$ cat src/rtl/shift_register.sv
// shift_register: N-bit parallel-load bidirectional shift register; define SHIFT_REGISTER_ROTATE_EN for rotate fill instead of zero fill
module shift_register #(
  parameter int N = 8
) (
  input  logic         clk,
  input  logic         rst,
  input  logic         load,
  input  logic         shift,
  input  logic         dir,
  input  logic [N-1:0] data_in,
  output logic [N-1:0] q
);
  logic fill_l, fill_r;
`ifdef SHIFT_REGISTER_ROTATE_EN
  assign fill_l = q[N-1];
  assign fill_r = q[0];
`else
  assign fill_l = 1'b0;
  assign fill_r = 1'b0;
`endif
  always_ff @(posedge clk) begin
    if (rst) q <= '0;
    else if (load) q <= data_in;
    else if (shift) q <= dir ? {fill_r, q[N-1:1]} : {q[N-2:0], fill_l};
  end
endmodule

$ cat config.mk
export PLATFORM = ihp-sg13g2
export DESIGN_NAME = shift_register
export DESIGN_NICKNAME = d
export VERILOG_FILES = /design/src/rtl/shift_register.sv
export SDC_FILE = /design/constraint.sdc
export NUM_CORES = 1
export LEC_CHECK = 0
export ABC_CLOCK_PERIOD_IN_PS = 800
export BUFFER_PORTS_ARGS = -buffer_cell sg13g2_buf_2
export CAP_MARGIN = 5
export CORE_AREA = 25 25 88 91
export DETAILED_ROUTE_END_ITERATION = 10
export DIE_AREA = 0 0 113 116
export GPL_TIMING_DRIVEN = 1
export PLACE_DENSITY_LB_ADDON = 0.25
export SYNTH_ARGS = -nofsm -noshare
export SYNTH_HDL_FRONTEND = slang
export SYNTH_SLANG_ARGS = --single-unit
$ cat constraint.sdc
create_clock -name clk -period 0.8 [get_ports clk]
set_input_delay 0.04 -clock clk [delete_from_list [all_inputs] [get_ports clk]]
set_output_delay 0.04 -clock clk [all_outputs]
set_load 0.005 [all_outputs]
==> metrics.log, run 1 <==
INFO  metric status = complete, no violations
INFO  metric main_combinational_cell_family_by_area_after_synthesis = compound AO/OA/AOI/OAI gates
INFO  metric post_cts.repair.setup_buffers = 0
INFO  metric antenna_violating_nets_post_route = 0
INFO  metric avgRoutedWirePerCell = 24.1 microns
INFO  metric min-delay-start = rst
INFO  metric floorplan.die.width = 113 microns
INFO  metric htree_num_levels = 1
INFO  metric worst_setup_path_startpoint = q[6]$_SDFFE_PP0P_
INFO  metric grt_pass1_vias = around 520
INFO  metric drive_gt1_share = a little over a quarter
INFO  metric crit_arrival = just over 600 ps
INFO  metric cts_sinks = 8
INFO  metric path_max_fanout = 4
INFO  metric worst_clock_skew = roughly 3.1 ps
INFO  metric antenna_found_initial = 0
INFO  metric worst_flop_to_flop_path_endpoint = q[7]$_SDFFE_PP0P_
INFO  metric syn-cell-area = between 900 and 1000 sq um
INFO  metric placement.setup.worst_slack = approximately 150 ps
INFO  metric routed_wirelength = 2240 microns
INFO  metric power.density_cell_area = around 760 nW/um^2
INFO  metric largest_register_ffs = 8
INFO  metric coreArea = about 4000 sq um
INFO  metric largest_register = q
INFO  metric final_hold_viol_count = 0
INFO  metric globalplace.congestion = slightly below 0.5
INFO  metric mostFrequentLayoutCells = 24 x buf_2, 12 x o21ai_1, 8 x dfrbpq_1, 8 x tiehi
INFO  metric synth_mux_area_share = 0%
INFO  metric detailedRoute.firstIterationViolations = 31
INFO  metric viasPerCell = ~5.5
INFO  metric setup_crit_path_kind = reg2reg
INFO  metric well_tap_count = 0
INFO  metric worst-slew-pin-transition = between 200 and 300 ps
INFO  metric ioPinCount = 21
INFO  metric share_of_the_core_filled_with_cells = about 29%
INFO  metric source_to_sink_clock_delay_at_the_later_pin_of_the_worst_skew_pair = roughly 160 ps
INFO  metric num_rows = 17
INFO  metric number_of_detailed_route_iterations_in_the_first_pass = 4
INFO  metric setup.worst_path.start_class = register
INFO  metric number_of_max_fanout_violations_in_the_final_report = 0
INFO  metric seq_area_frac_synth = between 40% and 50%
INFO  metric maximum_number_of_pins_on_one_net_before_global_route_repair = 9
INFO  metric vdd_drop_max = 2.66 mV
INFO  metric final_setup_viols = 0
INFO  metric totalNegativeSetupSlack = 0 ps
INFO  metric synth.yosys.warnings = 1
INFO  metric whs_path_depth = 2
INFO  metric critical_path_required = just over 800 ps
INFO  metric final_net_count = 108
INFO  metric max_cap_viol_count = 0
INFO  metric timing.rr.start = q[6]$_SDFFE_PP0P_
INFO  metric synth.lib_cells_used.distinct = 17
INFO  metric r2r_cells = 2
INFO  metric cts.repair.resized = 0
INFO  metric ff2ff_setup_slack = approximately 210 ps
INFO  metric avgSynthCellArea = 15.6 sq um
INFO  metric via_count = approximately 520
INFO  metric end_point_of_the_worst_hold_path = q[0]$_SDFFE_PP0P_
INFO  metric diodes = 0
INFO  metric fmax = between 1.5 and 2 GHz
INFO  metric clock_buffers_created_by_tritoncts = 3
INFO  metric hold_path_class = in2reg
INFO  metric root_buffer_cell = buf_2
INFO  metric dp_hpwl = 1800 microns
INFO  metric synth_xor_area_share = 0%
INFO  metric postSynthRegisterBits = 8
INFO  metric initial_util = a little under a quarter
INFO  metric report.final.slew_viol_count = 0
INFO  metric drc_errors_left = 0
INFO  metric port_buffers = 20
INFO  metric cts_hold_buf = 0
INFO  metric synth_compound_area_share = between 20% and 30%
INFO  metric syn2layout_area_growth = 23.6%
INFO  metric first_pass_grt_wire_length = 3430 microns
INFO  metric full_die_area = between 10000 and 15000 sq um
INFO  metric die_height = around 120 microns
INFO  metric power.leakage = around 180 nW
INFO  metric rsz0062_at_grt = no
INFO  metric clkSlewWorstSetupHoldPaths = 50 ps
INFO  metric globalRouteOverflowTotal = 0
INFO  metric layout_worst_path_cycle_share = between 70% and 80%
INFO  metric reg_top3 = q x8
INFO  metric clock_tree.buffer_depth = 2
INFO  metric timing.max_slew.rel_slack = around 89%
INFO  metric tritoncts = built
INFO  metric final.setup.worst_slack = 206 ps
INFO  metric mostFrequentLayoutCell = buf_2
INFO  metric synth-simple-area-share = a little over a fifth
INFO  metric groute.usage.overall = 2.56%
INFO  metric crit_path_end_kind = register
INFO  metric min_period = around 590 ps
INFO  metric synthCells = 60
## power by group
group | switching (W) | total, W | internal (W)
sequential | 0.0000161 | 0.000586 | 0.000570
combinational | 0.0000610 | 0.000129 | 0.0000685
clock | 0.0000943 | 0.000169 | 0.0000744
## through the flow
step / instance area, sq um / power (W) / std cells / hold WS [ps]
CTS: 1160 / 0.000893 / 93 / 35.9
finish: 1160 / 0.000884 / 93 / 37.6
global route: 1160 / 0.000933 / 93 / 22.5
floorplan: 987 / 0.000671 / 67 / 95.8
detailed placement: 1130 / 0.000725 / 90 / 208
global placement: 1130 / 0.000724 / 90 / 207
## worst max-delay path by stage
stage	endpoint	slack, ps	cells after the start
3_5_place_dp	q[4]$_SDFFE_PP0P_	150	4
2_1_floorplan	q[1]$_SDFFE_PP0P_	280	3
6_report	q[7]$_SDFFE_PP0P_	210	2
3_3_place_gp	q[4]$_SDFFE_PP0P_	170	5
4_1_cts	q[7]$_SDFFE_PP0P_	200	2
5_1_grt	q[6]$_SDFFE_PP0P_	130	3
## layout make-up
type	count	area (sq um)
inverters	4	27.2
multi-input cells	44	426
tie cells	8	58.1
clock buffers	3	27.2
flip-flops and latches	8	392
repair buffers	26	227
fillers	287	2850
## kinds of logic (layout without fill, tap and decap cells)
logic type | count (synthesis) | count (layout)
other cells | 1 | 8
simple gates | 22 | 22
compound gates | 22 | 22
buf+inv | 7 | 33
flops | 8 | 8
## layer usage
layer / track usage, % / vias up / routed length [microns]
Metal3: 4.73 / 15 / 1120
Metal4: 0 / 2 / 37
Metal2: 5.56 / 225 / 1080
Metal1: - / 274 / -
Metal5: 0 / - / 1
## Yosys cell counts, drive strengths merged
cell type	count	area share, %
a21oi	2	1.9
a221oi	2	3.1
a22oi	6	7.0
and2	6	5.8
buf	3	8.9
dfrbpq	8	42
inv	4	2.9
nand2b	6	5.8
nand3	1	0.97
nand3b	2	2.7
nor2	1	0.78
nor2b	6	5.8
o21ai	12	12
tiehi	1	0.78
## critical path: stages, from the launching register on
cell and delay, ps:
dfrbpq_1 220, nand3b_1 100, a221oi_1 130
Note: power is estimated with default switching activity, not from simulation.
==> run 2: changes to the inputs <==
Settings changed: ABC_AREA from default to 1.
==> run 2 against run 1 <==
Final cell count increased by 23%. Synthesized area increased by 4.5%. Critical endpoint is now q[0]$_SDFFE_PP0P_. Sequential share of layout area fell by 2.6 points. Wire length is 0.45% higher. Highest routed layer is now Metal4. Sequential power is essentially flat. Critical path depth rose by 2. Synthesized cell count up 38%. Non-clock buffer count decreased by 4. Total power increased by 0.65%.
==> metrics.log, run 2 <==
INFO  metric min_period = between 500 and 600 ps
INFO  metric ff2ff_setup_slack = roughly 210 ps
INFO  metric synth.yosys.warnings = 1
INFO  metric final_net_count = 129
INFO  metric worst-slew-pin-transition = between 100 and 150 ps
INFO  metric routed_wirelength = 2250 microns
INFO  metric synthCells = 83
INFO  metric crit_arrival = about 630 ps
INFO  metric syn2layout_area_growth = 28.2%
INFO  metric critical-path-top-delay-family = simple AND/OR/NAND/NOR gates
INFO  metric synthDominantAreaCellType = dfrbpq_1
INFO  metric power.leakage = 174 nW
INFO  metric mostFrequentLayoutCell = nand2_1
INFO  metric final_hold_viol_count = 0
INFO  metric share_of_the_core_filled_with_cells = 31.3%
INFO  metric switching_share = approximately a fifth
INFO  metric number_of_max_fanout_violations_in_the_final_report = 0
INFO  metric setup.worst_path.start_class = register
INFO  metric yosysMostFrequentCell = nand2_1
INFO  metric max_cap_viol_count = 0
INFO  metric seqCellArea = about 390 sq um
INFO  metric cts.repair.resized = 0
INFO  metric avgSynthCellArea = roughly 12 sq um
INFO  metric drc_errors_left = 0
INFO  metric syn-cell-area = between 900 and 1000 sq um
INFO  metric worst_clock_skew = around 5.6 ps
INFO  metric tritoncts = built
INFO  metric antenna_violating_nets_post_route = 0
INFO  metric crit_path_end_kind = register
INFO  metric floorplan.die.width = 113 microns
INFO  metric avgRoutedWirePerCell = between 15 and 20 microns
INFO  metric hold_path_class = in2reg
INFO  metric coreArea = approximately 4000 sq um
INFO  metric critical_path.max_stage_delay = between 200 and 250 ps
INFO  metric power.sequential.fraction = roughly two thirds
INFO  metric groute.usage.overall = 2.54%
INFO  metric clock_tree.buffer_depth = 2
INFO  metric htree_num_levels = 1
INFO  metric final.fill_count = approximately 290
INFO  metric dp_hpwl = 1830 microns
INFO  metric end_point_of_the_worst_hold_path = q[7]$_SDFFE_PP0P_
INFO  metric timing.max_slew.rel_slack = 94.3%
INFO  metric root_buffer_cell = buf_2
INFO  metric initial_util = between 20% and 30%
INFO  metric fmax = approximately 1.7 GHz
INFO  metric antenna_found_initial = 0
INFO  metric mostFrequentLayoutCells = 32 x nand2_1, 23 x buf_2, 10 x nor2_1, 8 x dfrbpq_1, 8 x tiehi
INFO  metric viasPerCell = 4.88
INFO  metric dominantRegCellSynth = dfrbpq_1
INFO  metric num_rows = 17
INFO  metric globalplace.congestion = between 0.4 and 0.5
INFO  metric layout_worst_path_cycle_share = around three quarters
INFO  metric path_max_fanout = 4
INFO  metric cts_sinks = 8
INFO  metric totalNegativeSetupSlack = 0 ps
INFO  metric ioPinCount = 21
INFO  metric whs_path_depth = 2
INFO  metric globalRouteOverflowTotal = 0
INFO  metric cts_hold_buf = 0
INFO  metric number_of_detailed_route_iterations_in_the_first_pass = 4
INFO  metric via_count = approximately 560
INFO  metric rsz0062_at_grt = no
INFO  metric critical-path-top-cell-by-count = nor2_1
INFO  metric multi_input_comb_area = roughly 510 sq um
INFO  metric r2r_cells = 4
INFO  metric diodes = 0
INFO  metric switchingPower = 0.000179 W
INFO  metric cp.buffers_inverters = 0
INFO  metric synthTopCellsByCount = 32 x nand2_1, 10 x nor2_1, 8 x dfrbpq_1
INFO  metric power.combinational.fraction = 15.1%
INFO  metric slowest_stage = dfrbpq_1
INFO  metric netlist.area_leader.share = 40.1%
INFO  metric first_pass_grt_wire_length = 3510 microns
INFO  metric grt_pass1_vias = slightly below 600
INFO  metric worst_flop_to_flop_path_endpoint = q[0]$_SDFFE_PP0P_
INFO  metric synth.area.top_cells = dfrbpq_1 40%, nand2_1 24%, nor2_1 7.4%
INFO  metric largest_register_ffs = 8
INFO  metric synth.lib_cells_used.distinct = 13
INFO  metric report.final.slew_viol_count = 0
INFO  metric well_tap_count = 0
INFO  metric cp_cell_sequence = nand2_1 -> nor3_1 -> nor2_1 -> nor2_1
INFO  metric port_buffers = 20
INFO  metric vdd_drop_max = about 4.6 mV
INFO  metric critical_path_required = slightly above 800 ps
INFO  metric clock_buffers_created_by_tritoncts = 3
INFO  metric die_height = 116 microns
INFO  metric timing.rr.start = q[1]$_SDFFE_PP0P_
INFO  metric final_setup_viols = 0
INFO  metric post_cts.repair.setup_buffers = 0
INFO  metric postSynthRegisterBits = 8
INFO  metric clkSlewWorstSetupHoldPaths = 50 ps
INFO  metric detailedRoute.firstIterationViolations = 38
INFO  metric min-delay-start = rst
INFO  metric full_die_area = ~13000 sq um
INFO  metric source_to_sink_clock_delay_at_the_later_pin_of_the_worst_skew_pair = between 150 and 200 ps
INFO  metric setup_crit_path_kind = reg2reg
INFO  metric maximum_number_of_pins_on_one_net_before_global_route_repair = 9
INFO  metric p_int = between 0.0007 and 0.0008 W
INFO  metric drive_gt1_share = 24.6%
INFO  metric status = complete, no violations
INFO  metric share_clk_of_total_power = about a fifth
INFO  metric reg_top3 = q x8
INFO  metric largest_register = q
INFO  metric seq_area_frac_synth = about two fifths
INFO  metric power.density_cell_area = between 700 and 800 nW/um^2
==> run 2: cell count changes after synthesis, moves of 2 or more <==
cell,before,now
nand2_1,0,32
nand2b_1,6,0
nor2_1,1,10
a22oi_1,6,0
nand3b_1,2,0
a221oi_1,2,0
nor2_2,0,2
and2_1,6,0
nand3_1,1,6
a21oi_1,2,6
o21ai_1,12,0
inv_1,3,7
==> run 2: worst register-to-register path, stage delays in order (launching register included) <==
cell and delay, ps:
dfrbpq_1 220, nand2_1 60, nor3_1 90, nor2_1 60, nor2_1 50
==> run 2: final cells by class <==
class / instances / share of cell area, %
multi-input cells: 64 / 40.5
flip-flops and latches: 8 / 31.3
repair buffers: 22 / 16.9
tie cells: 8 / 4.63
inverters: 9 / 4.49
clock buffers: 3 / 2.17
==> run 2: layer usage <==
layer	wire (microns)	global-route usage [%]	up-vias
Metal4	15	0	0
Metal3	1020	4.20	8
Metal2	1210	6.12	235
Metal5	0	0	-
Metal1	-	-	313
==> run 2: logic make-up (layout without fill, tap and decap cells) <==
logic type | after synthesis | in the layout | synth area share (%)
simple gates | 58 | 58 | 46.4
buf+inv | 10 | 34 | 7.24
flops | 8 | 8 | 40.1
compound gates | 6 | 6 | 5.57
other cells | 1 | 8 | 0.742
==> run 2: how the worst max path moves through the flow <==
stage / startpoint / endpoint / slack [ps] / cells past startpoint
after floorplan: q[1]$_SDFFE_PP0P_ / q[0]$_SDFFE_PP0P_ / 270 / 4
after global placement: load / q[3]$_SDFFE_PP0P_ / 130 / 7
after detailed placement: load / q[1]$_SDFFE_PP0P_ / 120 / 7
after CTS: q[1]$_SDFFE_PP0P_ / q[0]$_SDFFE_PP0P_ / 200 / 4
after global routing: q[1]$_SDFFE_PP0P_ / q[0]$_SDFFE_PP0P_ / 130 / 4
final: q[1]$_SDFFE_PP0P_ / q[0]$_SDFFE_PP0P_ / 210 / 4
==> run 2: stage by stage <==
| stage | std cells | hold slack [ps] | instance area, sq um | setup slack, ps | total power (W) |
|---|---|---|---|---|---|
| after floorplan | 90 | 95.9 | 1030 | 270 | 0.000662 |
| after global placement | 111 | 245 | 1230 | 129 | 0.000732 |
| after detailed placement | 111 | 248 | 1230 | 117 | 0.000732 |
| after CTS | 114 | 78.5 | 1250 | 195 | 0.000905 |
| after global routing | 114 | 73.0 | 1250 | 132 | 0.000949 |
| final | 114 | 83.4 | 1250 | 206 | 0.000890 |
==> run 2: power by group through the flow <==
stage | sequential [W] | clock, W | combinational [W]
floorplan | 0.000591 | 0 | 0.0000708
global placement | 0.000595 | 0 | 0.000137
detailed placement | 0.000595 | 0 | 0.000137
CTS | 0.000586 | 0.000182 | 0.000137
global route | 0.000588 | 0.000206 | 0.000155
finish | 0.000586 | 0.000169 | 0.000135
